File: src/rtl/clasificador_pulsacion.sv
// Button-press classifier: turns a debounced button level into short-press,
// long-press and auto-repeat strobes, and keeps a running count of short presses.
module clasificador_pulsacion #(
  parameter int T_LARGO = 50000000,
  parameter int T_REP   = 10000000
) (
  input  logic       clk,
  input  logic       rst,
  input  logic       btn_in,
  output logic       pulso_corto,
  output logic       pulso_largo,
  output logic       pulso_rep,
  output logic       presionado,
  output logic [7:0] num_cortos,
  output logic [1:0] estado
);

  typedef enum logic [1:0] {
    REPOSO     = 2'd0,
    PRESIONADO = 2'd1,
    REPITIENDO = 2'd2,
    INVALIDO   = 2'd3
  } estado_t;

  localparam logic [26:0] C_LARGO = 27'(T_LARGO);
  localparam logic [26:0] C_REP   = 27'(T_REP);

  estado_t     r_est;
  logic [25:0] r_cnt;
  logic        r_corto;
  logic        r_largo;
  logic        r_rep;
  logic        r_pres;
  logic [7:0]  r_num;
  logic [26:0] w_cnt_inc;

  // One extra bit so cnt+1 never wraps before the compare.
  assign w_cnt_inc = {1'b0, r_cnt} + 27'd1;

  always_ff @(posedge clk or posedge rst) begin
    if (rst) begin
      r_est   <= REPOSO;
      r_cnt   <= '0;
      r_corto <= 1'b0;
      r_largo <= 1'b0;
      r_rep   <= 1'b0;
      r_pres  <= 1'b0;
      r_num   <= '0;
    end else begin
      r_corto <= 1'b0;
      r_largo <= 1'b0;
      r_rep   <= 1'b0;
      case (r_est)
        REPOSO: begin
          if (btn_in) begin
            r_est  <= PRESIONADO;
            r_cnt  <= 26'd1;
            r_pres <= 1'b1;
          end else begin
            r_cnt  <= '0;
            r_pres <= 1'b0;
          end
        end
        PRESIONADO: begin
          if (!btn_in) begin
            r_est   <= REPOSO;
            r_cnt   <= '0;
            r_corto <= 1'b1;
            r_num   <= r_num + 8'd1;
            r_pres  <= 1'b0;
          end else if (w_cnt_inc == C_LARGO) begin
            r_est   <= REPITIENDO;
            r_cnt   <= '0;
            r_largo <= 1'b1;
          end else begin
            r_cnt <= w_cnt_inc[25:0];
          end
        end
        REPITIENDO: begin
          if (!btn_in) begin
            // Releasing a long press is silent: no short-press strobe or count.
            r_est  <= REPOSO;
            r_cnt  <= '0;
            r_pres <= 1'b0;
          end else if (w_cnt_inc == C_REP) begin
            r_cnt <= '0;
            r_rep <= 1'b1;
          end else begin
            r_cnt <= w_cnt_inc[25:0];
          end
        end
        default: begin
          r_est  <= REPOSO;
          r_cnt  <= '0;
          r_pres <= 1'b0;
        end
      endcase
    end
  end

  assign pulso_corto = r_corto;
  assign pulso_largo = r_largo;
  assign pulso_rep   = r_rep;
  assign presionado  = r_pres;
  assign num_cortos  = r_num;
  assign estado      = r_est;

endmodule

File: config.mk
export PLATFORM = asap7
export DESIGN_NAME = clasificador_pulsacion
export DESIGN_NICKNAME = d
export VERILOG_FILES = /design/src/rtl/clasificador_pulsacion.sv
export SDC_FILE = /design/constraint.sdc
export NUM_CORES = 1
export LEC_CHECK = 0
export ABC_AREA = 1
export BUFFER_PORTS_ARGS = -buffer_cell BUFx2_ASAP7_75t_R
export CAP_MARGIN = 10
export CORE_MARGIN = 2.5
export CORE_UTILIZATION = 45
export CORNER = BC
export CTS_CLUSTER_DIAMETER = 5
export DETAILED_ROUTE_END_ITERATION = 16
export GPL_ROUTABILITY_DRIVEN = 0
export SYNTH_ARGS = -nofsm -noshare
export SYNTH_HDL_FRONTEND = slang
export SYNTH_SLANG_ARGS = --single-unit
File: constraint.sdc
# times in ps, capacitances in fF
create_clock -name clk -period 518 [get_ports clk]
set_input_delay 25.9 -clock clk [delete_from_list [all_inputs] [get_ports clk]]
set_output_delay 25.9 -clock clk [all_outputs]
set_load 0.5 [all_outputs]
==> results of run 1 <==
-- area by class of cell --
cell class | count | share of cell area
clock inverters | 1 | 0.00210
multi-input cells | 218 | 0.500
tie cells | 40 | 0.0359
inverters | 58 | 0.0536
repair buffers | 20 | 0.0377
well taps | 70 | 0.0419
clock buffers | 7 | 0.0171
flip-flops and latches | 40 | 0.311
-- power groups by stage --
stage          Combinational [mW]  Clock, mW  Sequential [mW]
6_report                   0.0677     0.0824            0.106
2_1_floorplan              0.0503          0            0.108
3_3_place_gp               0.0668          0            0.109
4_1_cts                    0.0674     0.0844            0.106
5_1_grt                    0.0721     0.0875            0.107
3_5_place_dp               0.0672          0            0.109
-- cells in the final DEF (no fill, tap or decap) --
master	count
INVx2	1
OAI21x1	10
AO31x2	1
AND2x2	5
TIEHIx1	40
INVx5	1
BUFx12f	2
AOI21x1	35
NOR2x2	12
XNOR2x2	3
XOR2x2	15
AND4x1	3
INVx3	2
NAND2x1	47
BUFx2	23
NOR2x1	46
AO21x1	2
OR3x1	1
NAND2x2	9
NAND3x1	13
INVx1	55
AND3x1	8
NOR3x1	4
DFFASRHQNx1	40
OR2x2	4
BUFx12	2
-- sequential cells by signal, summed over array words and instances (netlist names) --
name         cells
estado           2
num_cortos       8
presionado       1
pulso_corto      1
pulso_largo      1
pulso_rep        1
r_cnt           26
-- layer usage --
metal / routed length, um / vias to the layer above
M7: 0 / -
M6: 0 / 0
M5: 13 / 0
M4: 49 / 15
M3: 353 / 76
M2: 333 / 1514
M1: - / 1064
-- through the flow --
stage,instances,worst slack (ps),power [mW],util
after global routing,454,152,0.267,0.530
final,454,161,0.256,0.530
after detailed placement,442,176,0.176,0.513
after floorplan,362,243,0.158,-
after global placement,442,178,0.176,0.513
after CTS,450,170,0.258,0.523
-- kinds of logic after synthesis --
logic type             synth area share
XOR/XNOR                         0.0672
other                           0.00102
AO/OA/AOI/OAI                     0.132
flip-flops                        0.353
AND/OR/NAND/NOR                   0.368
buffers and inverters            0.0794
-- worst paths after layout --
check | from | end | cells after the start
max | r_cnt[4] | r_cnt[11] | 10
min | btn_in | pulso_corto | 3
max reg2reg | r_cnt[4] | r_cnt[11] | 10
min reg2reg | presionado | presionado | 2
max in group asynchronous | rst | r_cnt[4] | 6
min in group asynchronous | rst | pulso_corto | 4
-- worst min-delay path, stage by stage --
cell,delay (ps)
BUFx2,13
INVx1,5
AND3x1,17
==> metrics.txt, run 1 <==
Root Driver=BUFx2; switch share=0.324; vias in the first global route=2512; M3 usage=0.0835; Post-Syn Area per Cell=between 0.1 and 0.15 sq um; Post-Syn Area=43.0 sq um; flops & latches, synth=40; P_int=~170 uW; die area=218 sq um; Die H=around 15 um; Ports=17; final slew viol count=0; CP top delay family=simple AND/OR/NAND/NOR gates; Final min period=357 ps; H-tree levels=2; final hold vios=0; sequential fraction of the synthesis area=0.353; HPWL after DPL=just under 600 um; via count=2669; CP max stage cell=OAI21x1; Cells after Synth=323; GR Util All Layers=0.0445; Synth area leader=DFFASRHQNx1; asr flop ratio synth=1.00; Worst Skew=about 4.8 ps; leakage=22.7 nW; share of cells above drive strength 1=0.208; RSZ-0062 raised after global routing=no; total of max-cap violations=0; maximum vdd drop=approximately 0.0012 V; Synth warnings=1; Hold Path Class=in -> reg; most frequent cell after synthesis=INVx1; critical path type=reg -> reg; drt pass-1 iters=2; Worst Max-Slew Pin Slew=between 200 and 250 ps; max incr delay on CP=roughly 91 ps; Clk Latency, worst-skew pair=~41 ps; first-pass GRT wire length=between 1 and 1.5 mm; WL per Instance=1.65 um; clk slew on worst S/H paths=30 ps; FF/Latch Area=between 15 and 20 sq um; grt M2 use=0.110; # resized after CTS=0; area grow syn2layout=13.3%; clock power share=0.321; Top cell by count, worst path=NOR2x2; WP data required=about 550 ps; drt drc=0; switching power=~83 uW; Routed WL=750 um; postcts setup bufs=0; largest net degree at the start of global routing=between 40 and 50; grt total ovfl=0; Hold-fix buffers, CTS=0; Clock Sinks=40; Fmax=2.80 GHz; Final TNS setup=0 ps; Net count, final=just under 400; outcome=completed; critical-path maximum fanout=26; FP Rows=35; chip width=~15 um; post-DR vias/cell=about 5.9; maximum clock path buffer count=2; Synth top area share=0.353; ANT cells=0; post-route cell area=48.7 sq um; Initial Util=0.468; period utilization=0.689; gr busiest metal=M2; Critical Path, Cell by Cell=NOR2x2, NAND2x2, NOR2x2, NAND3x1, XOR2x2, NAND2x1, NOR2x2, NAND3x1, OAI21x1, AOI21x1; M4 Usage GRT=0.0146; Comb power frac=0.264; Worst Setup Start Kind=register; total CTS buffers=5; Multi-input gate area=approximately 24 sq um; Slew headroom=0.237; post-route ant nets=0; DP Area=between 40 and 50 sq um; Core Box Area=around 92 sq um; Iter 0 DRT Violations=between 40 and 50; Port Buffers=16; Critical Path AT=just under 400 ps; top post-synthesis cells by count=INVx1 (55), NAND2x1 (47), NOR2x1 (46), DFFASRHQNx1 (40), AOI21x1 (35); R2R Setup Slk=161 ps; CTS tree=done; Bufs and invs on worst path=0; Pwr Density=5270 mW/mm^2; Crit. End Element=register; fillers=approximately 560; Setup Viol. Count Final=0; prevailing post-synth register cell=DFFASRHQNx1; number of distinct library cells after synthesis=26; sequential share of power=0.415; hold_ws=~6.2 ps; Synth area leaders=DFFASRHQNx1 (35%), NAND2x1 (9.6%), AOI21x1 (9.5%)
(Power assumes the default switching activity.)
==> run 2: changes to the inputs <==
--- a/config.mk
+++ b/config.mk
@@ -5,7 +5,7 @@
 export SDC_FILE = /design/constraint.sdc
 export NUM_CORES = 1
 export LEC_CHECK = 0
-export ABC_AREA = 1
+export ABC_AREA = 0
 export BUFFER_PORTS_ARGS = -buffer_cell BUFx2_ASAP7_75t_R
 export CAP_MARGIN = 10
 export CORE_MARGIN = 2.5
@@ -14,6 +14,7 @@
 export CTS_CLUSTER_DIAMETER = 5
 export DETAILED_ROUTE_END_ITERATION = 16
 export GPL_ROUTABILITY_DRIVEN = 0
+export PLACE_DENSITY = 0.66
 export SYNTH_ARGS = -nofsm -noshare
 export SYNTH_HDL_FRONTEND = slang
 export SYNTH_SLANG_ARGS = --single-unit
==> constraint.sdc (replaced) <==
# times in ps, capacitances in fF
create_clock -name clk -period 310 [get_ports clk]
set_input_delay 15.5 -clock clk [delete_from_list [all_inputs] [get_ports clk]]
set_output_delay 15.5 -clock clk [all_outputs]
set_load 0.5 [all_outputs]
==> run 2 against run 1 <==
Total power up 48%. Critical endpoint is now estado[0]. Cell count down 16%. Wire length down 4.1%. Largest cell class unchanged. Largest power group unchanged.
==> metrics.txt, run 2 <==
Worst Setup Start Kind=register; Critical Path, Cell by Cell=OR4x1, OR5x1, OR4x1, OA211x2, AND5x1, NAND2x1, OA211x2; Synth warnings=1; CP max stage cell=DFFASRHQNx1; Critical Path AT=approximately 330 ps; chip width=approximately 14 um; Setup Viol. Count Final=0; RSZ-0062 raised after global routing=no; Synth area leaders=DFFASRHQNx1 (42%), XNOR2x2 (6.2%), AND2x2 (5.1%); non-filler cells, final=roughly 380; max incr delay on CP=between 50 and 60 ps; Synth area leader=DFFASRHQNx1; Clk Latency, worst-skew pair=roughly 42 ps; clk slew on worst S/H paths=approximately 32 ps; Worst Skew=between 4 and 5 ps; Hold-fix buffers, CTS=3; Iter 0 DRT Violations=76; routed wl M4=roughly 57 um; Slew headroom=0.584; Post-Syn Area=36.2 sq um; maximum clock path buffer count=2; ANT cells=0; prevailing post-synth register cell=DFFASRHQNx1; M3 wire len=approximately 360 um; DRT M2 WL=287 um; final slew viol count=0; CTS tree=done; Port Buffers=16; HPWL after DPL=around 550 um; Final min period=between 200 and 300 ps; post-DR vias/cell=approximately 6.7; drt pass-1 iters=2; number of distinct library cells after synthesis=31; Hold Path Class=in -> reg; max reg flops=26; area grow syn2layout=16.7%; vias in the first global route=roughly 2300; Pwr Density=8950 mW/mm^2; total CTS buffers=5; largest net degree at the start of global routing=25; outcome=completed; via count=2575; top post-synthesis cells by count=DFFASRHQNx1 (40), INVx1 (27), AND2x2 (21), OR3x1 (16); Die H=between 10 and 15 um; fillers=between 400 and 500; post-placement cell count=371; grt total ovfl=0; Post-Syn Area per Cell=0.147 sq um; flops & latches, synth=40; Root Driver=BUFx2; period utilization=0.958; most frequent cell after synthesis=DFFASRHQNx1; Worst Max-Slew Pin Slew=around 130 ps; most frequent cells in the layout=DFFASRHQNx1 (40), TIEHIx1 (40), INVx1 (27), BUFx2 (24), AND2x2 (21); Fmax=approximately 3.4 GHz; leakage=~21 nW; Net count, final=320; GR Util All Layers=0.0454; WL per Instance=roughly 1.9 um; Cells after Synth=roughly 250; Synth top area share=0.419; Final TNS setup=0 ps; drt drc=0; # resized after CTS=0; total of max-cap violations=0; Clock Sinks=40; Initial Util=0.470; sequential fraction of the synthesis area=0.419; final hold vios=0; Routed WL=719 um; share of cells above drive strength 1=0.333; Ports=17; postcts setup bufs=0; critical-path maximum fanout=14; first-pass GRT wire length=1.15 mm; asr flop ratio synth=1.00; Crit. End Element=register; Largest Register=r_cnt; critical path type=reg -> reg; FP Rows=32; post-route ant nets=0; H-tree levels=2; Final Total Pwr=379 uW; WP data required=339 ps; die area=195 sq um; Core Box Area=roughly 77 sq um; maximum vdd drop=0.00221 V
## run 2: cell families after synthesis
group / share of synthesized area
DFF: 0.419
and+or+nand+nor: 0.274
AOI/OAI and AO/OA: 0.157
other: 0.00121
buffers and inverters: 0.0531
xor gates and xnor gates: 0.0886
adders and majority gates: 0.00725
## run 2: power breakdown
part           internal, mW  switching, mW  leakage (nW)  total [mW]
clock                0.0290         0.0738         0.413       0.103
combinational        0.0565         0.0415          16.7      0.0979
sequential            0.160         0.0183          4.20       0.178
total                 0.245          0.134          21.3       0.379
## run 2: through the flow
stage | utilization | area [sq um] | hold WS [ps] | setup WS (ps)
4_1_cts | 0.549 | 42.3 | 5.65 | 15.9
3_5_place_dp | 0.538 | 41.4 | 36.2 | 21.6
5_1_grt | 0.549 | 42.3 | 5.92 | 6.20
2_1_floorplan | - | 37.9 | 17.8 | 25.3
6_report | 0.549 | 42.3 | 7.01 | 13.0
3_3_place_gp | 0.538 | 41.4 | 36.3 | 22.9
## run 2: metal layers
layer  up-vias  global-route usage  part of all wire
M1         979                   -                 -
M2        1471               0.104              0.40
M3         106              0.0902              0.50
M4          19              0.0148             0.079
M5           0              0.0105             0.019
M6           0                   0                 0
M7           -                   0                 0
## run 2: path summary, 6_finish.rpt
check	slack, ps	from	cells past startpoint	endpoint
min in group asynchronous	11	rst	3	num_cortos[7]
setup reg to reg	13	r_cnt[17]	7	estado[0]
setup / recovery	13	r_cnt[17]	7	estado[0]
hold / removal	7	btn_in	4	pulso_corto
hold reg to reg	52	num_cortos[3]	2	num_cortos[4]
max in group asynchronous	227	rst	4	r_cnt[23]
## run 2: cell type report
type                       count  area [sq um]  share of cell area
clock buffer                   5         0.365             0.00862
tie                           40          1.75              0.0414
sequential                    40          15.2               0.359
timing repair buffer          33          2.61              0.0617
tap                           64          1.87              0.0441
inverter                      27          1.18              0.0279
clock inverter                 3         0.262             0.00621
multi-input combinational    170          19.1               0.451
## run 2: critical path: cells and delay by family (launching register included)
kind	cells	cell delay, ps
flops	1	54
simple gates	5	163
compound gates	2	65
